### src/rtl/pa_core_trap_ctrl_pkg.sv
// ---------------------------------------------------------------------------
// pa_core_trap_ctrl_pkg
// Shared constants for the machine-mode trap controller:
//   - machine CSR addresses
//   - mstatus bit positions (MIE, MPIE, MPP)
//   - interrupt cause codes
//   - trap FSM state encoding (3 bit)
// ---------------------------------------------------------------------------
package pa_core_trap_ctrl_pkg;

  // Machine-mode CSR addresses
  localparam logic [11:0] CSR_MSTATUS = 12'h300;
  localparam logic [11:0] CSR_MTVEC   = 12'h305;
  localparam logic [11:0] CSR_MSCRATCH = 12'h340;
  localparam logic [11:0] CSR_MEPC    = 12'h341;
  localparam logic [11:0] CSR_MCAUSE  = 12'h342;
  localparam logic [11:0] CSR_MTVAL   = 12'h343;

  // mstatus bit positions
  localparam int MSTATUS_MIE    = 3;
  localparam int MSTATUS_MPIE   = 7;
  localparam int MSTATUS_MPP_LO = 11;
  localparam int MSTATUS_MPP_HI = 12;

  // Interrupt cause values (bit 31 marks an interrupt)
  localparam logic [31:0] CAUSE_M_EXT = 32'h8000_000B;
  localparam logic [31:0] CAUSE_M_TMR = 32'h8000_0007;

  typedef enum logic [2:0] {
    ST_IDLE       = 3'd0,
    ST_WR_MEPC    = 3'd1,
    ST_WR_MCAUSE  = 3'd2,
    ST_WR_MTVAL   = 3'd3,
    ST_WR_MSTATUS = 3'd4,
    ST_MRET       = 3'd5,
    ST_JUMP       = 3'd6
  } trap_state_e;

endpackage

### src/rtl/pa_core_trap_ctrl.sv
// ---------------------------------------------------------------------------
// pa_core_trap_ctrl
// Sequences the machine-mode CSR file on trap entry (exception / interrupt)
// and MRET, and arbitrates the single CSR write port between the EX-stage
// CSR instruction and its own trap sequence.
//
// Ports:
//   clk_i, rst_n_i            clock, async active-low reset
//   exc_vld_i/cause/tval      synchronous exception from EX
//   ex_pc_i                   PC of the instruction in EX
//   irq_ext_i, irq_tmr_i      level interrupts (external beats timer)
//   mret_i                    MRET in EX
//   inst_csr_we/waddr/wdata   CSR instruction write request
//   csr_mtvec/mepc/mstatus_i  current CSR file values
//   csr_waddr/_vld/wdata_o    CSR file write port
//   hold_o                    pipeline stall / fetch suppress
//   jump_o, jump_addr_o       one-cycle redirect strobe and target
//
// State | meaning
//   IDLE       | accept exception > interrupt > MRET > CSR instruction write
//   WR_MEPC    | write mepc  <- epc & ~3
//   WR_MCAUSE  | write mcause <- latched cause
//   WR_MTVAL   | write mtval <- latched tval
//   WR_MSTATUS | write mstatus with trap-entry stacking of MIE
//   MRET       | write mstatus with MRET unstacking of MPIE
//   JUMP       | redirect strobe to mtvec (trap) or mepc (MRET)
// ---------------------------------------------------------------------------
module pa_core_trap_ctrl
  import pa_core_trap_ctrl_pkg::*;
#(
  parameter int DATA_W = 32,
  parameter int CSR_AW = 12
) (
  input  logic              clk_i,
  input  logic              rst_n_i,
  input  logic              exc_vld_i,
  input  logic [3:0]        exc_cause_i,
  input  logic [DATA_W-1:0] exc_tval_i,
  input  logic [DATA_W-1:0] ex_pc_i,
  input  logic              irq_ext_i,
  input  logic              irq_tmr_i,
  input  logic              mret_i,
  input  logic              inst_csr_we_i,
  input  logic [CSR_AW-1:0] inst_csr_waddr_i,
  input  logic [DATA_W-1:0] inst_csr_wdata_i,
  input  logic [DATA_W-1:0] csr_mtvec_i,
  input  logic [DATA_W-1:0] csr_mepc_i,
  input  logic [DATA_W-1:0] csr_mstatus_i,
  output logic [CSR_AW-1:0] csr_waddr_o,
  output logic              csr_waddr_vld_o,
  output logic [DATA_W-1:0] csr_wdata_o,
  output logic              hold_o,
  output logic              jump_o,
  output logic [DATA_W-1:0] jump_addr_o
);

  trap_state_e       state_q;
  logic [DATA_W-1:0] cause_q;
  logic [DATA_W-1:0] tval_q;

  // Registered outputs for the sequencing states; IDLE overlays
  // combinational hold and instruction pass-through on top of these.
  logic              csr_wvld_q;
  logic [CSR_AW-1:0] csr_waddr_q;
  logic [DATA_W-1:0] csr_wdata_q;
  logic              hold_q;
  logic              jump_q;
  logic [DATA_W-1:0] jump_addr_q;

  logic              irq_take;
  logic              trap_take;
  logic              is_idle;
  logic              inst_pass;
  logic [DATA_W-1:0] trap_cause;
  logic [DATA_W-1:0] trap_target;

  function automatic logic [DATA_W-1:0] trap_mstatus(input logic [DATA_W-1:0] ms);
    logic [DATA_W-1:0] r;
    r = ms;
    r[MSTATUS_MPIE] = ms[MSTATUS_MIE];
    r[MSTATUS_MIE]  = 1'b0;
    r[MSTATUS_MPP_HI:MSTATUS_MPP_LO] = 2'b11;
    return r;
  endfunction

  function automatic logic [DATA_W-1:0] mret_mstatus(input logic [DATA_W-1:0] ms);
    logic [DATA_W-1:0] r;
    r = ms;
    r[MSTATUS_MIE]  = ms[MSTATUS_MPIE];
    r[MSTATUS_MPIE] = 1'b1;
    r[MSTATUS_MPP_HI:MSTATUS_MPP_LO] = 2'b11;
    return r;
  endfunction

  assign irq_take  = csr_mstatus_i[MSTATUS_MIE] & (irq_ext_i | irq_tmr_i);
  assign trap_take = exc_vld_i | irq_take;

  always_comb begin
    trap_cause = DATA_W'(CAUSE_M_TMR);
    if (exc_vld_i)      trap_cause = DATA_W'(exc_cause_i);
    else if (irq_ext_i) trap_cause = DATA_W'(CAUSE_M_EXT);
  end

  // Vectored mode only applies to interrupts; offset wraps mod 2^DATA_W.
  always_comb begin
    trap_target = {csr_mtvec_i[DATA_W-1:2], 2'b00};
    if (csr_mtvec_i[1:0] == 2'b01 && cause_q[DATA_W-1])
      trap_target = trap_target + DATA_W'({cause_q[3:0], 2'b00});
  end

  always_ff @(posedge clk_i or negedge rst_n_i) begin
    if (!rst_n_i) begin
      state_q     <= ST_IDLE;
      cause_q     <= '0;
      tval_q      <= '0;
      csr_wvld_q  <= 1'b0;
      csr_waddr_q <= '0;
      csr_wdata_q <= '0;
      hold_q      <= 1'b0;
      jump_q      <= 1'b0;
      jump_addr_q <= '0;
    end else begin
      csr_wvld_q  <= 1'b0;
      csr_waddr_q <= '0;
      csr_wdata_q <= '0;
      hold_q      <= 1'b0;
      jump_q      <= 1'b0;
      jump_addr_q <= '0;
      unique case (state_q)
        ST_IDLE: begin
          if (trap_take) begin
            state_q     <= ST_WR_MEPC;
            cause_q     <= trap_cause;
            tval_q      <= exc_vld_i ? exc_tval_i : '0;
            hold_q      <= 1'b1;
            csr_wvld_q  <= 1'b1;
            csr_waddr_q <= CSR_AW'(CSR_MEPC);
            csr_wdata_q <= {ex_pc_i[DATA_W-1:2], 2'b00};
          end else if (mret_i) begin
            state_q     <= ST_MRET;
            hold_q      <= 1'b1;
            csr_wvld_q  <= 1'b1;
            csr_waddr_q <= CSR_AW'(CSR_MSTATUS);
            csr_wdata_q <= mret_mstatus(csr_mstatus_i);
          end
        end
        ST_WR_MEPC: begin
          state_q     <= ST_WR_MCAUSE;
          hold_q      <= 1'b1;
          csr_wvld_q  <= 1'b1;
          csr_waddr_q <= CSR_AW'(CSR_MCAUSE);
          csr_wdata_q <= cause_q;
        end
        ST_WR_MCAUSE: begin
          state_q     <= ST_WR_MTVAL;
          hold_q      <= 1'b1;
          csr_wvld_q  <= 1'b1;
          csr_waddr_q <= CSR_AW'(CSR_MTVAL);
          csr_wdata_q <= tval_q;
        end
        ST_WR_MTVAL: begin
          // mstatus is stable while held, so sampling it a cycle early is safe
          state_q     <= ST_WR_MSTATUS;
          hold_q      <= 1'b1;
          csr_wvld_q  <= 1'b1;
          csr_waddr_q <= CSR_AW'(CSR_MSTATUS);
          csr_wdata_q <= trap_mstatus(csr_mstatus_i);
        end
        ST_WR_MSTATUS: begin
          state_q     <= ST_JUMP;
          hold_q      <= 1'b1;
          jump_q      <= 1'b1;
          jump_addr_q <= trap_target;
        end
        ST_MRET: begin
          state_q     <= ST_JUMP;
          hold_q      <= 1'b1;
          jump_q      <= 1'b1;
          jump_addr_q <= csr_mepc_i;
        end
        ST_JUMP: begin
          state_q <= ST_IDLE;
        end
        default: begin
          state_q <= ST_IDLE;
        end
      endcase
    end
  end

  assign is_idle   = (state_q == ST_IDLE);
  assign inst_pass = is_idle & inst_csr_we_i & ~(trap_take | mret_i);

  assign hold_o          = hold_q | (is_idle & (trap_take | mret_i));
  assign csr_waddr_vld_o = csr_wvld_q | inst_pass;
  assign csr_waddr_o     = inst_pass ? inst_csr_waddr_i : csr_waddr_q;
  assign csr_wdata_o     = inst_pass ? inst_csr_wdata_i : csr_wdata_q;
  assign jump_o          = jump_q;
  assign jump_addr_o     = jump_addr_q;

endmodule

### config.mk
export PLATFORM = asap7
export DESIGN_NAME = pa_core_trap_ctrl
export DESIGN_NICKNAME = d
export VERILOG_FILES = /design/src/rtl/pa_core_trap_ctrl_pkg.sv /design/src/rtl/pa_core_trap_ctrl.sv
export SDC_FILE = /design/constraint.sdc
export NUM_CORES = 1
export LEC_CHECK = 0
export ABC_CLOCK_PERIOD_IN_PS = 470
export BUFFER_PORTS_ARGS = -buffer_cell BUFx2_ASAP7_75t_R
export CAP_MARGIN = 20
export CORE_UTILIZATION = 29
export CORNER = TC
export DETAILED_ROUTE_END_ITERATION = 16
export MAX_ROUTING_LAYER = M5
export SYNTH_ARGS = -nofsm -noshare
export SYNTH_HDL_FRONTEND = slang
export SYNTH_SLANG_ARGS = --single-unit
### constraint.sdc
# times in ps, capacitances in fF
create_clock -name clk_i -period 470 [get_ports clk_i]
set_input_delay 23.5 -clock clk_i [delete_from_list [all_inputs] [get_ports clk_i]]
set_output_delay 23.5 -clock clk_i [all_outputs]
set_load 2 [all_outputs]
### asap7_excerpts/config.mk
# Excerpt of asap7/config.mk
# A value set with ?= is a default, which the design's own settings replace.
export DONT_USE_CELLS          = *x1p*_ASAP7* *xp*_ASAP7*
export DONT_USE_CELLS          += SDF* ICG*
export PLACE_DENSITY ?= 0.60
export MIN_ROUTING_LAYER       ?= M2
export MIN_CLK_ROUTING_LAYER   ?= M4
export MAX_ROUTING_LAYER       ?= M7
### asap7_excerpts/tech.lef
# Excerpt of asap7/lef/asap7_tech_1x_201209.lef
LAYER M2
  TYPE ROUTING ;
  DIRECTION HORIZONTAL ;
  WIDTH 0.018 ;
  PITCH 0.045 0.036 ;
END M2
LAYER M3
  TYPE ROUTING ;
  DIRECTION VERTICAL ;
  PITCH 0.036 ;
  WIDTH 0.018 ;
END M3
LAYER M4
  TYPE ROUTING ;
  DIRECTION HORIZONTAL ;
  PITCH 0.048 ;
  WIDTH 0.024 ;
END M4
LAYER M5
  TYPE ROUTING ;
  DIRECTION VERTICAL ;
  PITCH 0.048 ;
  WIDTH 0.024 ;
END M5
LAYER M6
  TYPE ROUTING ;
  DIRECTION HORIZONTAL ;
  PITCH 0.064 ;
  WIDTH 0.032 ;
END M6
LAYER M7
  TYPE ROUTING ;
  DIRECTION VERTICAL ;
  PITCH 0.064 ;
  WIDTH 0.032 ;
  TYPE ROUTING ;
  DIRECTION VERTICAL ;
END M7
# Excerpt of asap7/lef/asap7sc7p5t_28_R_1x_220121a.lef
SITE asap7sc7p5t
  CLASS CORE ;
  SIZE 0.054 BY 0.270 ;
END asap7sc7p5t
### asap7_excerpts/setRC.tcl
# Excerpt of asap7/setRC.tcl
# Resistance in kohm and capacitance in fF, per um of wire. Final timing uses extracted values instead.
set_layer_rc -layer M2 -resistance 4.62311E-02 -capacitance 1.84542E-01
set_layer_rc -layer M3 -resistance 3.63251E-02 -capacitance 1.53955E-01
set_layer_rc -layer M4 -resistance 2.03083E-02 -capacitance 1.89434E-01
set_layer_rc -layer M5 -resistance 1.93005E-02 -capacitance 1.71593E-01
set_layer_rc -layer M6 -resistance 1.18619E-02 -capacitance 1.76146E-01
set_layer_rc -layer M7 -resistance 1.25311E-02 -capacitance 1.47030E-01
set_wire_rc -signal -resistance 3.23151E-02 -capacitance 1.73323E-01
set_wire_rc -clock -resistance 5.13971E-02 -capacitance 1.44549E-01
### asap7_excerpts/cells.lib
/* Parts of the Liberty data used for synthesis and timing (excerpt, values as in the source). It
   holds, for a selection of cell families, the type with the most total area after synthesis of the
   first run. It also covers part of the worst setup path after synthesis of the first run. Delay
   tables are given for some arcs of that path. Of an arc's conditions, only those that set its
   delay on the path are kept. The other tables are samples, cut to their first index points. Units
   and nominal conditions, the same in each file, are given once. Everything else is left out. */
/* asap7/lib/NLDM/asap7sc7p5t_AO_RVT_TT_nldm_211120.lib.gz */
library (asap7sc7p5t_AO_RVT_TT_nldm_211120) {
  delay_model : table_lookup;
  capacitive_load_unit (1,ff);
  leakage_power_unit : "1pW";
  time_unit : "1ps";
  voltage_unit : "1V";
  nom_temperature : 25;
  nom_voltage : 0.7;
  operating_conditions (PVT_0P7V_25C) {
    process : 1;
    temperature : 25;
    voltage : 0.7;
  }
  lu_table_template (delay_template_7x7_x1) {
    variable_1 : input_net_transition;
    variable_2 : total_output_net_capacitance;
  }
  power_lut_template (power_template_7x7_x1) {
    variable_1 : input_transition_time;
    variable_2 : total_output_net_capacitance;
  }
  cell (AO222x2_ASAP7_75t_R) {
    area : 0.17496;
    leakage_power () {
      value : 205.099;
    }
    pin (Y) {
      direction : output;
      function : "(A1 * A2) + (B1 * B2) + (C1 * C2)";
      internal_power () {
        related_pin : "C2";
        when : "(!A1 * !A2 * !B1 * !B2 * C1)";
        rise_power (power_template_7x7_x1) {
          index_1 ("5, 10");
          index_2 ("1.44, 2.88, 5.76");
          values ( \
            "0.170389, 0.177759, 0.18617", \
            "0.16827, 0.175299, 0.183556" \
          );
        }
      }
    }
    pin (A1) {
      direction : input;
      capacitance : 0.547959;
    }
    pin (A2) {
      direction : input;
      capacitance : 0.514666;
    }
    pin (B1) {
      direction : input;
      capacitance : 0.544398;
    }
    pin (B2) {
      direction : input;
      capacitance : 0.499046;
    }
    pin (C1) {
      direction : input;
      capacitance : 0.589144;
    }
    pin (C2) {
      direction : input;
      capacitance : 0.545787;
    }
  }
  cell (AO22x2_ASAP7_75t_R) {
    area : 0.1458;
    pin (Y) {
      direction : output;
      function : "(A1 * A2) + (B1 * B2)";
      timing () {
        related_pin : "B2";
        timing_sense : positive_unate;
        timing_type : combinational;
        when : "(!A1 * A2 * B1)";
        cell_rise (delay_template_7x7_x1) {
          index_1 ("5, 10, 20, 40, 80, 160, 320");
          index_2 ("1.44, 2.88, 5.76, 11.52, 23.04, 46.08, 92.16");
          values ( \
            "21.332, 25.1311, 31.6248, 43.4733, 66.4505, 112.105, 203.276", \
            "22.8768, 26.7289, 33.2076, 45.0468, 68.0914, 113.695, 204.912", \
            "26.0481, 29.8254, 36.3211, 48.1881, 71.1753, 116.843, 208.015", \
            "31.5161, 35.369, 41.9035, 53.7895, 76.794, 122.478, 213.65", \
            "38.8857, 42.8416, 49.4764, 61.54, 84.6945, 130.385, 221.528", \
            "48.8497, 53.0451, 59.9119, 71.9701, 95.1183, 141.161, 232.214", \
            "61.6485, 66.4994, 73.8214, 85.9958, 109.173, 154.89, 246.297" \
          );
        }
      }
    }
    pin (A1) {
      direction : input;
      capacitance : 0.510194;
    }
    pin (A2) {
      direction : input;
      capacitance : 0.558678;
    }
    pin (B1) {
      direction : input;
      capacitance : 0.546109;
    }
    pin (B2) {
      direction : input;
      capacitance : 0.584891;
    }
  }
}
/* asap7/lib/NLDM/asap7sc7p5t_INVBUF_RVT_TT_nldm_220122.lib.gz */
library (asap7sc7p5t_INVBUF_RVT_TT_nldm_211120) {
  lu_table_template (delay_template_7x7_x1) {
    variable_1 : input_net_transition;
    variable_2 : total_output_net_capacitance;
  }
  cell (INVx1_ASAP7_75t_R) {
    area : 0.04374;
    leakage_power () {
      value : 51.1588;
    }
    pin (Y) {
      direction : output;
      function : "!A";
    }
    pin (A) {
      direction : input;
      capacitance : 0.619928;
    }
  }
  cell (INVx2_ASAP7_75t_R) {
    area : 0.05832;
    pin (Y) {
      direction : output;
      function : "!A";
      timing () {
        related_pin : "A";
        timing_sense : negative_unate;
        timing_type : combinational;
        cell_rise (delay_template_7x7_x1) {
          index_1 ("5, 10, 20, 40, 80, 160, 320");
          index_2 ("1.44, 2.88, 5.76, 11.52, 23.04, 46.08, 92.16");
          values ( \
            "6.49347, 9.41474, 15.2047, 26.5584, 49.3146, 94.8683, 185.85", \
            "8.27935, 11.1874, 16.9408, 28.3718, 51.0889, 96.5722, 187.521", \
            "11.0707, 14.8192, 20.7805, 32.1129, 54.7735, 100.292, 191.147", \
            "14.8689, 20.0835, 27.8112, 39.6002, 62.1793, 107.58, 198.812", \
            "20.0249, 27.2426, 38.1003, 53.869, 77.4781, 122.866, 213.88", \
            "27.0267, 36.9854, 52.263, 74.0819, 105.708, 153.744, 243.782", \
            "36.7686, 50.5268, 71.2707, 101.886, 145.512, 209.626, 305.512" \
          );
        }
      }
    }
    pin (A) {
      direction : input;
      capacitance : 1.19281;
    }
  }
}
/* asap7/lib/NLDM/asap7sc7p5t_SEQ_RVT_TT_nldm_220123.lib */
library (asap7sc7p5t_SEQ_RVT_TT_nldm_220123) {
  power_lut_template (passive_power_template_7x1) {
    variable_1 : input_transition_time;
  }
  cell (DFFASRHQNx1_ASAP7_75t_R) {
    area : 0.37908;
    leakage_power () {
      value : 288.555;
    }
    pin (QN) {
      direction : output;
      function : "IQN";
    }
    pin (CLK) {
      direction : input;
      capacitance : 0.462899;
      internal_power () {
        when : "(!D * !RESETN * !SETN * !QN)";
        rise_power (passive_power_template_7x1) {
          index_1 ("5, 10");
          values ( \
            "0.267014, 0.264108" \
          );
        }
      }
    }
    pin (D) {
      direction : input;
      capacitance : 0.561679;
    }
    pin (RESETN) {
      direction : input;
      capacitance : 0.73979;
    }
    pin (SETN) {
      direction : input;
      capacitance : 1.07945;
    }
    ff (IQN,IQNN) {
      clear : "!SETN";
      clocked_on : "CLK";
      next_state : "!D";
      preset : "!RESETN";
    }
  }
}
/* asap7/lib/NLDM/asap7sc7p5t_SIMPLE_RVT_TT_nldm_211120.lib.gz */
library (asap7sc7p5t_SIMPLE_RVT_TT_nldm_211120) {
  lu_table_template (delay_template_7x7_x1) {
    variable_1 : input_net_transition;
    variable_2 : total_output_net_capacitance;
  }
  cell (AND2x2_ASAP7_75t_R) {
    area : 0.08748;
    leakage_power () {
      value : 149.786;
    }
    pin (Y) {
      direction : output;
      function : "(A * B)";
    }
    pin (A) {
      direction : input;
      capacitance : 0.483326;
    }
    pin (B) {
      direction : input;
      capacitance : 0.526322;
    }
  }
  cell (NAND2x1_ASAP7_75t_R) {
    area : 0.08748;
    leakage_power () {
      value : 91.2355;
    }
    pin (Y) {
      direction : output;
      function : "(!A) + (!B)";
      timing () {
        related_pin : "A";
        timing_sense : negative_unate;
        timing_type : combinational;
        cell_fall (delay_template_7x7_x1) {
          index_1 ("5, 10, 20, 40, 80, 160, 320");
          index_2 ("0.72, 1.44, 2.88, 5.76, 11.52, 23.04, 46.08");
          values ( \
            "7.47976, 9.5856, 13.7298, 21.9732, 38.4309, 71.3278, 137.124", \
            "8.81233, 10.9406, 15.108, 23.3538, 39.8414, 72.7334, 138.525", \
            "10.6367, 13.1409, 17.5877, 25.8649, 42.3261, 75.2554, 141.041", \
            "13.2224, 16.3091, 21.5071, 30.6774, 47.2905, 80.2345, 145.816", \
            "16.2852, 20.5129, 27.1652, 38.1793, 56.6533, 89.7456, 155.222", \
            "19.0939, 25.0875, 34.4201, 48.9438, 71.4605, 108.493, 174.931", \
            "19.7212, 28.5903, 42.0332, 62.3251, 92.2146, 137.981, 212.166" \
          );
        }
      }
    }
    pin (A) {
      direction : input;
      capacitance : 0.990183;
    }
    pin (B) {
      direction : input;
      capacitance : 0.990331;
    }
  }
}
-- Yosys cells after proc, flatten, opt, wreduce, memory -nomap -nowiden
Cells that the tools add are included.
- equality and inequality tests: 7
- bitwise operators: 10
- reductions and logical operators: 6
- add/subtract/negate cells: 1
- mux-type cells: 21
- operator list (cell ; number):
    $mux W32 ; 6
    $pmux W32 S4 ; 1
    $pmux W32 S2 ; 1
    $pmux W10 S4 ; 1
    $add A32 B6 Y32 ; 1
    $mux W10 ; 2
    $pmux W3 S5 ; 1
    $mux W12 ; 1
    $eq A3 B2 Y1 const B ; 2
    $eq A3 B3 Y1 const B ; 2
    $mux W3 ; 2
    $or A1 B1 Y1 ; 5
    $reduce_or A5 Y1 ; 1
    $and A1 B1 Y1 ; 4
    $mux W4 ; 1
    $pmux W1 S2 ; 2
    $eq A3 B1 Y1 const B ; 1
    $logic_not A3 Y1 ; 1
    $mux W1 ; 3
    $ne A3 B3 Y1 const B ; 1
    $reduce_or A3 Y1 ; 1
    $eq A2 B1 Y1 const B ; 1
    $reduce_and A2 Y1 ; 1
    $reduce_or A2 Y1 ; 1
    2 further kinds ; 2
- bits in registers: 146
- output and inout port bits: 79
- input bits: 215

-- Logic depth before layout (Yosys ltp)
Gate-level depths: netlist of the first run.
- depth in word-level cells: 7
- mapped depth: 9

-- Least setup slack after synthesis of the first run
Ideal clock, no wire load.
- path kind: register -> register
- from: register cause_q[0]
- to: register jump_addr_q[30] (netlist: jump_addr_o[30])
- path buffers: 0
- arrival: 326.2 ps
- stages on the path, launching flop included: 10
- period minus slack after synthesis: 345.0 ps
- data required time: 451.1 ps
- slack: 125.0 ps
- cells stage by stage: DFFASRHQNx1 INVx2 NAND2x1 FAx1 OR2x2 AO221x1 AND4x1 AND5x1 XOR2x1 AO22x2
- cells in the longest elaborated chain, start to end: 3
- ends and longest elaborated chain (what ; line ; RTL):
    start: declaration ; pa_core_trap_ctrl.sv:58 ; logic [DATA_W-1:0] cause_q;
    start signal: assignment ; pa_core_trap_ctrl.sv:133 ; cause_q <= trap_cause;
    $add A32 B6 Y32 ; pa_core_trap_ctrl.sv:108 ; trap_target = trap_target + DATA_W'({cause_q[3:0], 2'b00});
    $mux W32 ; pa_core_trap_ctrl.sv:107 ; if (csr_mtvec_i[1:0] == 2'b01 && cause_q[DATA_W-1])
    $pmux W32 S2 ; pa_core_trap_ctrl.sv:129 ; unique case (state_q)
    end signal: assignment ; pa_core_trap_ctrl.sv:173 ; jump_addr_q <= trap_target;
    end signal: assignment ; pa_core_trap_ctrl.sv:179 ; jump_addr_q <= csr_mepc_i;
    end: declaration ; pa_core_trap_ctrl.sv:68 ; logic [DATA_W-1:0] jump_addr_q;
No other way between the ends.
A chain may end at the register's enable or synchronous reset.

-- Worst setup path after layout of the first run
- from: register state_q[0]
- to: output csr_wdata_o[29]
- cells in the longest elaborated chain, start to end: 4
- ends and longest elaborated chain (what ; line ; RTL):
    start: declaration ; pa_core_trap_ctrl.sv:57 ; trap_state_e state_q;
    start signal: assignment ; pa_core_trap_ctrl.sv:113 ; state_q <= ST_IDLE;
    start signal: assignment ; pa_core_trap_ctrl.sv:132 ; state_q <= ST_WR_MEPC;
    start signal: assignment ; pa_core_trap_ctrl.sv:140 ; state_q <= ST_MRET;
    $logic_not A3 Y1 ; pa_core_trap_ctrl.sv:191 ; assign is_idle = (state_q == ST_IDLE);
    $and A1 B1 Y1 (2 in a row) ; pa_core_trap_ctrl.sv:192 ; assign inst_pass = is_idle & inst_csr_we_i & ~(trap_take | mret_i);
    $mux W32 ; pa_core_trap_ctrl.sv:197 ; assign csr_wdata_o = inst_pass ? inst_csr_wdata_i : csr_wdata_q;
    end: declaration ; pa_core_trap_ctrl.sv:51 ; output logic [DATA_W-1:0] csr_wdata_o,
No other way between the ends.

-- Use of the excerpt's cells after synthesis of the first run
- cells by type (cell type ; number ; area of all instances (µm²)):
    DFFASRHQNx1 ; 110 ; 41.699
    AO222x2 ; 30 ; 5.249
    NAND2x1 ; 59 ; 5.161
    AND2x2 ; 55 ; 4.811
    INVx1 ; 93 ; 4.068
    AO22x2 ; 4 ; 0.583
    INVx2 ; 2 ; 0.117
    other types (31) ; 284 ; 30.239
    all cells ; 637 ; 91.927

-- Worst setup path after synthesis of the first run, arc by arc
Ideal clock, no wire load.
- path kind: register -> register
- clock arrival at the launching flip-flop: 0.0 ps
- arcs (cell type ; timing arc ; edge in and out ; input transition (ps) ; fanout ; load capacitance (fF) ; arc delay (ps) ; output arrival (ps)):
    DFFASRHQNx1 ; CLK to QN ; rise to fall ; 0.0 ; 2 ; 2.25 ; 61.5 ; 61.5
    INVx2 ; A to Y ; fall to rise ; 33.6 ; 5 ; 3.54 ; 20.0 ; 81.5
    NAND2x1 ; A to Y ; rise to fall ; 23.5 ; 1 ; 1.49 ; 13.9 ; 95.4
    FAx1 ; CI to CON ; fall to rise ; 14.4 ; 3 ; 1.99 ; 31.6 ; 127.0
    OR2x2 ; B to Y ; rise to rise ; 59.3 ; 1 ; 0.52 ; 30.0 ; 156.9
    AO221x1 ; B1 to Y ; rise to rise ; 9.0 ; 5 ; 2.65 ; 33.4 ; 190.3
    AND4x1 ; C to Y ; rise to rise ; 29.6 ; 4 ; 2.98 ; 45.2 ; 235.4
    AND5x1 ; B to Y ; rise to rise ; 34.1 ; 1 ; 1.52 ; 46.4 ; 281.8
    XOR2x1 ; B to Y ; rise to rise ; 23.7 ; 1 ; 0.58 ; 22.5 ; 304.3
    AO22x2 ; B2 to Y ; rise to rise ; 14.0 ; 1 ; 0.56 ; 21.8 ; 326.2
- arrival: 326.2 ps
- data required time: 451.1 ps
- slack: 125.0 ps

==> flow_metrics.tcl, run 1 <==
set metrics [dict create \
    crit_arrival_ps 416 \
    regArea_um2 41.7 \
    slew_headroom 0.338 \
    gp_congestion 0.637 \
    drv_cap 0 \
    area_delta_synth_final_pct 50.1 \
    place_area_um2 119 \
    fin_area_um2 138 \
    grt_max_degree 66 \
    grt_pass1_wl_um 4350 \
    setup_viol 0 \
    synthCells 637 \
    htreeDepth 3 \
    fillers 1668 \
    synthTopCellsByCount "DFFASRHQNx1 (110), INVx1 (93), NAND2x1 (59), AND2x2 (55), BUFx2 (40)" \
    num_io_pins 294 \
    ir_worst_vdd_v 0.00292 \
    criticalPathCategory "flop to output pin" \
    p_per_area_mw_per_mm2 10200 \
    max_freq_mhz 2280 \
    ant_nets 0 \
    final_net_count 1457 \
    async_flop_share 1.00 \
    post-cts-setup-buffer-count 0 \
    yosys_most_used_dff "DFFASRHQNx1" \
    seq_area_frac_synth 0.454 \
    path_max_fanout 65 \
    layout-drive-gt1-share 0.575 \
    cts_tree "done" \
    die_x_um 19.8 \
    die_y_um 19.8 \
    firstDrtPassIters 6 \
    cts_buffers 9 \
    cts.path.max_buffers 2 \
    outcome "finished, final reports clean" \
    clk_pin_slew_ps 35 \
    layout_min_cycle_time_ps 439 \
    synth_warnings 1 \
    clk_latency_ps 70 \
    syn_avg_cell_area_um2 0.144 \
    core_um2 312 \
    fp-row-count 65 \
    cp-start-kind "flop" \
    antenna_cells 0 \
    drc 0 \
    yosysMostFrequentCell "DFFASRHQNx1" \
    leakage_nw 102 \
    synth_area_leaders "DFFASRHQNx1 (45%), AO222x2 (5.7%), NAND2x1 (5.6%)" \
    fin_skew_ps 5.79 \
    synthDistinctLibCells 38 \
    worst_pin_slew_ps 212 \
    synth_seq_cells 110 \
    gr-usage-all-layers 0.116 \
    slew_viol_final 0 \
    required_ps 447 \
    netlist_area_um2 91.9 \
    overflow 0 \
    finalWirelength_um 2930 \
    drt_iter0_drc 233 \
    clock-root-buffer "BUFx4" \
    finalCritPeriodShare 0.935 \
    fin_tns_setup_ps 0 \
    synth_top_area_cell "DFFASRHQNx1" \
    cp-end-kind "output pin" \
    vias_per_cell 6.33 \
    multi_input_area_um2 42.5 \
    start_util 0.295 \
    wl_per_cell_um 2.13 \
    grt_pass1_vias 8452 \
    hold_violations 0 \
    cts.sinks 110 \
    place_hpwl_um 2220 \
    num_vias 8711 \
    synth_top_area_share 0.454 \
    dieArea_um2 392 \
    hold_class "primary input to flop" \
    io_buffers 289 \
    grt_setup_unrepaired "false" \
]
-- worst max-delay path: stages (launching register included) --
cell and delay, ps:
DFFASRHQNx1 105, AND3x1 45, INVx1 16, OR3x1 33
BUFx6f 35, NAND2x1 33, OA21x2 26, BUFx2 22
-- flip-flops by register name, summed over array words and instances, names as in the netlist --
name,count
csr_wdata_q,32
state_q,3
tval_q,32
cause_q,5
csr_waddr_q,4
hold_q,1
jump_o,1
jump_addr_o,32
-- layout make-up --
type	instances	area share
flip-flops and latches	110	0.302
clock inverters	5	0.00581
multi-input cells	385	0.308
inverters	95	0.0303
clock buffers	11	0.00941
well taps	130	0.0275
tie cells	110	0.0349
repair buffers	530	0.282
-- cells by family after synthesis --
kind of cell	synth area share
AND/OR/NAND/NOR	0.198
adder cells (fa/ha/maj)	0.00222
flip-flops	0.454
other	0.000476
AO/OA/AOI/OAI	0.234
XOR/XNOR	0.0282
buffers and inverters	0.0836
-- per-layer routing --
metal,share of wire,GRT usage,up-vias,wire [um]
M1,-,-,3356,-
M6,0,-,0,0
M2,0.36,0.195,4519,1060
M3,0.44,0.163,597,1290
M7,0,-,-,0
M5,0.11,0.0575,0,319
M4,0.089,0.0246,239,259
-- worst paths after layout --
| kind | startpoint | to | cells after the start | slack, ps |
|---|---|---|---|---|
| max in group asynchronous | rst_n_i | csr_wdata_q[11] | 4 | 383 |
| hold reg to reg | cause_q[31] | cause_q[31] | 1 | 57 |
| min in group asynchronous | rst_n_i | jump_addr_o[13] | 4 | 8 |
| setup reg to reg | state_q[0] | csr_wdata_q[16] | 5 | 68 |
| hold / removal | csr_mtvec_i[15] | jump_addr_o[15] | 4 | 2 |
| setup / recovery | state_q[0] | csr_wdata_o[29] | 7 | 31 |
-- repair_timing --
item                       in CTS  in global routing
setup endpoints to repair       0                  5
hold endpoints to repair      139                 17
resized for setup               0                  1
hold buffers                  213                 18
-- metrics by stage --
stage	hold WS [ps]	setup slack (ps)	cells	util	power [mW]
4_1_cts	0.421	34.6	1358	0.438	1.40
3_3_place_gp	46.9	93.1	1129	0.382	1.17
6_report	2.16	30.6	1376	0.443	1.40
5_1_grt	-0.797	5.13	1376	0.443	1.46
2_1_floorplan	2.34	125	746	-	0.995
3_5_place_dp	47.2	92.0	1129	0.382	1.17
-- power by group --
| part | switching (mW) | total (mW) | internal (mW) |
|---|---|---|---|
| logic | 0.373 | 0.787 | 0.413 |
| clock network | 0.103 | 0.162 | 0.0589 |
| registers | 0.0553 | 0.453 | 0.398 |
-- layout by cell type (no fill, tap or decap), drive strengths merged, types with 6 or more instances in the layout --
master     count
NAND2         59
XNOR2          9
AND4          21
AO32          37
AND5           9
XOR2           7
OA21          38
AO222         30
AND3          22
BUF          541
INV           99
AND2          55
TIEHI        110
OA211         17
OR3           11
AO22          14
OR2            6
AO21          18
DFFASRHQN    110
NOR2           8
(Power assumes the default switching activity.)
==> inputs of run 2 (changes only) <==
Settings changed: ABC_AREA set to 1.
==> flow_metrics.tcl, run 2 <==
set metrics [dict create \
    area_delta_synth_final_pct 55.9 \
    syn_avg_cell_area_um2 0.136 \
    io_buffers 289 \
    synth_compound_area_frac 0.243 \
    overflow 0 \
    synth_comb_area_leader "compound AO/OA/AOI/OAI gates" \
    synth_top_area_cell "DFFASRHQNx1" \
    final_net_count 1611 \
    core_um2 322 \
    clock-root-buffer "BUFx4" \
    wl_per_cell_um 1.96 \
    synth_top_area_share 0.438 \
    hold_class "primary input to flop" \
    finalWirelength_um 3000 \
    die_x_um 20.1 \
    seq_power_share 0.323 \
    cts_tree "done" \
    wl_m4_um 261 \
    cts.path.max_buffers 2 \
    ir_worst_vdd_v 0.00255 \
    hold_violations 0 \
    fin_tns_setup_ps 0 \
    slew_headroom 0.359 \
    switching_power_uw 539 \
    drc 0 \
    seq_area_frac_synth 0.438 \
    power.internal_uw 851 \
    yosys.area_share.adder 0.00214 \
    clk_latency_ps 70 \
    grt_pass1_wl_um 4530 \
    synthDistinctLibCells 38 \
    holdWs_ps 2.94 \
    drt_iter0_drc 205 \
    clk_pin_slew_ps 36 \
    grt_pass1_vias 8767 \
    synth_seq_cells 110 \
    layout-drive-gt1-share 0.516 \
    yosysMostFrequentCell "DFFASRHQNx1" \
    worstHoldStart "ex_pc_i[2]" \
    mostFrequentLayoutCell "BUFx2" \
    htreeDepth 3 \
    max_freq_mhz 2380 \
    leakage_nw 111 \
    synth_xor_area_frac 0.0119 \
    reg2reg_depth 6 \
    dieArea_um2 405 \
    firstDrtPassIters 5 \
    fin_util 0.460 \
    start_util 0.295 \
    async_flop_share 1.00 \
    synth-simple-area-share 0.220 \
    fin_skew_ps 5.86 \
    synth_warnings 1 \
    cts.sinks 110 \
    die_y_um 20.1 \
    worst_r2r_endpoint "tval_q[25]" \
    yosys_most_used_dff "DFFASRHQNx1" \
    slew_viol_final 0 \
    hold_end "csr_wdata_q[2]" \
    wl_m2_um 1120 \
    gr-usage-all-layers 0.114 \
    netlist_area_um2 95.2 \
    grt_max_degree 61 \
    num_io_pins 294 \
    setup_viol 0 \
    outcome "finished, final reports clean" \
    crit_arrival_ps 397 \
    criticalPathCategory "flop to output pin" \
    worstHoldPathCells 3 \
    comb_power_share 0.566 \
    routed.top_layer "M5" \
    path_max_fanout 14 \
    synthTopCellsByCount "DFFASRHQNx1 (110), INVx1 (103), AO21x1 (89), AND2x2 (59), NOR2x1 (51)" \
    grt_setup_unrepaired "false" \
    num_vias 9303 \
    cp-start-kind "flop" \
    r2r_slack_ps 78 \
    gp_congestion 0.648 \
    cp-end-kind "output pin" \
    place_hpwl_um 2210 \
    finalCritPeriodShare 0.894 \
    worst_pin_slew_ps 205 \
    place_area_um2 123 \
    synthCells 700 \
    cts_buffers 9 \
    required_ps 447 \
    rr_startpoint "state_q[0]" \
    fin_area_um2 148 \
    antenna_cells 0 \
    ant_nets 0 \
    swShare 0.388 \
    pwr-share-clk 0.111 \
    layout_min_cycle_time_ps 420 \
    layout_common_cells "BUFx2 (596), DFFASRHQNx1 (110), TIEHIx1 (110)" \
    drv_cap 0 \
    wl_m3_um 1370 \
    p_per_area_mw_per_mm2 9370 \
    vias_per_cell 6.07 \
    synth_area_leaders "DFFASRHQNx1 (44%), AO21x1 (8.2%), AND2x2 (5.4%)" \
    fp-row-count 66 \
]
## run 2: how the worst max path moves through the flow
stage                                  to  cells past startpoint       start  slack, ps
after floorplan           jump_addr_o[26]                     10  cause_q[0]        169
after global placement     csr_wdata_o[7]                      7  state_q[0]         94
after detailed placement   csr_wdata_o[7]                      7  state_q[0]         93
after CTS                  csr_wdata_o[7]                      7  state_q[0]          8
after global routing      csr_wdata_o[15]                      7  state_q[0]         33
final                      csr_wdata_o[7]                      7  state_q[0]         50
## run 2: layout make-up
type                       count  area, um^2
sequential                   110        41.7
inverter                     107        4.75
clock inverter                 6        1.74
tap                          132        3.85
clock buffer                  10       0.991
multi-input combinational    444        45.4
tie                          110        4.81
fill                        1658         174
timing repair buffer         613        45.1
## run 2: routing by layer
| layer | vias up | global-route usage |
|---|---|---|
| M4 | 220 | 0.0226 |
| M1 | 3631 | - |
| M2 | 4814 | 0.200 |
| M3 | 638 | 0.160 |
| M7 | - | - |
| M5 | 0 | 0.0519 |
| M6 | 0 | - |
## run 2: repair_timing
action / 4_1_cts / 5_1_grt
setup buffers: 0 / 0
setup endpoints to repair: 0 / 23
hold buffers: 247 / 60
gates resized for setup: 0 / 1
endpoints found under the hold margin: 159 / 100
## run 2: logic make-up after synthesis
family | count (synthesis)
buffers and inverters | 145
XOR/XNOR | 7
AND/OR/NAND/NOR | 223
other | 1
AO/OA/AOI/OAI | 213
adder cells (fa/ha/maj) | 1
flip-flops | 110
## run 2: power groups by stage
stage | combinational [mW] | sequential, mW | clock [mW]
2_1_floorplan | 0.502 | 0.451 | 0
3_3_place_gp | 0.674 | 0.457 | 0
3_5_place_dp | 0.676 | 0.459 | 0
4_1_cts | 0.773 | 0.449 | 0.157
5_1_grt | 0.828 | 0.455 | 0.165
6_report | 0.787 | 0.449 | 0.154
## run 2: through the flow
stage	std cells	worst slack (ps)	power [mW]
final	1532	49.6	1.39
after global routing	1532	32.5	1.45
after CTS	1472	7.85	1.38
after detailed placement	1209	92.8	1.14
after global placement	1209	94.0	1.13
after floorplan	809	169	0.953
## run 2: worst max-delay path, stage by stage, from the launching register on
cell,delay [ps]
DFFASRHQNx1,85
AND3x4,37
AND3x1,30
AND3x2,65
BUFx3,40
NOR2x1,16
AO21x1,27
BUFx2,24
==> inputs of run 3 (changes only) <==
Settings changed: CAP_MARGIN 20 to unset, CORE_ASPECT_RATIO set to 0.7.
==> flow_metrics.tcl, run 3 (synthesized netlist as in run 2, its figures left out) <==
set metrics [dict create \
    cp-start-kind "flop" \
    layout_min_cycle_time_ps 448 \
    drt_iter0_drc 174 \
    finalWirelength_um 2970 \
    num_io_pins 294 \
    grt_setup_unrepaired "false" \
    grt_max_degree 81 \
    htreeDepth 3 \
    layout-drive-gt1-share 0.456 \
    leakage_nw 99.0 \
    drv_cap 0 \
    fin_skew_ps 4.32 \
    critPathMaxStageDelay_ps 86 \
    hold_class "primary input to flop" \
    overflow 0 \
    io_buffers 289 \
    area_delta_synth_final_pct 43.3 \
    ir_worst_vdd_v 0.00359 \
    use_m3 0.154 \
    start_util 0.297 \
    dp_slack_ps 84.3 \
    worstHoldStart "exc_cause_i[2]" \
    grt_util_m4 0.0267 \
    antenna_cells 0 \
    holdWs_ps 2.92 \
    cp_slowest_cell "DFFASRHQNx1" \
    rr_startpoint "state_q[2]" \
    crit_arrival_ps 425 \
    cts_buffers 9 \
    crit_top_cell "AND3x1" \
    hold_violations 0 \
    m2_usage 0.195 \
    clk_pin_slew_ps 23 \
    ant_nets 0 \
    dieArea_um2 406 \
    cts_tree "done" \
    finalCritPeriodShare 0.954 \
    cp-end-kind "output pin" \
    fin_util 0.425 \
    path_buf_inv 2 \
    grt.busiest_layer "M2" \
    grt_pass1_wl_um 4450 \
    fp-row-count 55 \
    die_y_um 17.2 \
    die_x_um 23.7 \
    place_hpwl_um 2300 \
    worst_pin_slew_ps 234 \
    power.internal_uw 818 \
    clk_latency_ps 59 \
    p_per_area_mw_per_mm2 9870 \
    gp_congestion 0.619 \
    switching_power_uw 529 \
    required_ps 447 \
    comb_power_share 0.527 \
    swShare 0.393 \
    vias_per_cell 6.47 \
    gr-usage-all-layers 0.114 \
    firstDrtPassIters 4 \
    mostFrequentLayoutCell "BUFx2" \
    fin_tns_setup_ps 0 \
    startpoint "state_q[0]" \
    criticalPathCategory "flop to output pin" \
    path_max_fanout 80 \
    cp_cell_sequence "AND3x4 > AND3x1 > AND3x1 > BUFx8 > NOR2x1 > AO21x1 > BUFx2" \
    cts.path.max_buffers 2 \
    setup_ws_ps 21.8 \
    final_net_count 1460 \
    outcome "finished, final reports clean" \
    seq_power_share 0.334 \
    num_vias 8799 \
    slew_headroom 0.269 \
    slew_viol_final 0 \
    core_um2 321 \
    setup_viol 0 \
    cp_top_family "simple AND/OR/NAND/NOR gates" \
    layout_common_cells "BUFx2 (451), DFFASRHQNx1 (110), TIEHIx1 (110)" \
    grt_pass1_vias 8291 \
    pwr-share-clk 0.139 \
    post-cts-setup-buffer-count 0 \
    cts.sinks 110 \
    max_freq_mhz 2230 \
    wl_per_cell_um 2.19 \
    clock-root-buffer "BUFx8" \
    drc 0 \
]
## run 3: changes by cell type in the layout (fill, tap and decap cells not counted)
cell / delta
CKINVDCx5p33: -2
BUFx6f: -3
INVx6: +3
BUFx8: +10
INVx8: +1
AND3x1: +1
INVx5: +1
BUFx3: -6
BUFx2: -145
CKINVDCx6p67: -1
BUFx4: -9
CKINVDCx8: -1
## run 3: layer usage
metal | vias to the layer above | routed length, um
M7 | - | 0
M6 | 0 | 0
M5 | 0 | 311
M4 | 241 | 280
M3 | 633 | 1270
M2 | 4594 | 1110
M1 | 3331 | -
## run 3: final cells by class
type / instances / area (um^2)
clock buffers: 9 / 1.57
clock inverters: 7 / 1.02
fillers: 1694 / 184
inverters: 107 / 4.75
multi-input cells: 445 / 45.5
flip-flops and latches: 110 / 41.7
well taps: 110 / 3.21
tie cells: 110 / 4.81
repair buffers: 461 / 33.8
## run 3: repair_timing
item | 4_1_cts | 5_1_grt
gates resized for setup | 0 | 1
endpoints found under the setup margin | 0 | 18
hold buffers | 163 | 0
endpoints found under the hold margin | 112 | 0
## run 3: power by group through the flow
stage	Clock, mW	Combinational, mW	Sequential, mW
2_1_floorplan	0	0.502	0.451
3_3_place_gp	0	0.672	0.456
3_5_place_dp	0	0.675	0.457
4_1_cts	0.192	0.708	0.449
5_1_grt	0.200	0.746	0.456
6_report	0.187	0.709	0.450
## run 3: final timing paths
kind	end	slack, ps	cells after the start
setup / recovery	csr_wdata_o[31]	22	7
hold / removal	cause_q[2]	3	3
setup reg to reg	jump_addr_o[17]	82	8
hold reg to reg	tval_q[15]	67	2
max in group asynchronous	jump_addr_o[18]	335	3
min in group asynchronous	csr_wdata_q[10]	3	2
## run 3: per-stage QoR
step                area, um^2  std cells  power (mW)
finish                     136       1359        1.35
CTS                        136       1358        1.35
global route               136       1359        1.40
detailed placement         122       1179        1.13
global placement           122       1179        1.13
floorplan                  100        809       0.953
## run 3: worst reg2reg max path, stage delays in order, from the launching register on
cell and delay (ps):
DFFASRHQNx1 74, BUFx3 51, INVx1 31, AND3x1 30, BUFx3 43, INVx1 73, AO21x1 41, OAI21x1 12
BUFx2 19
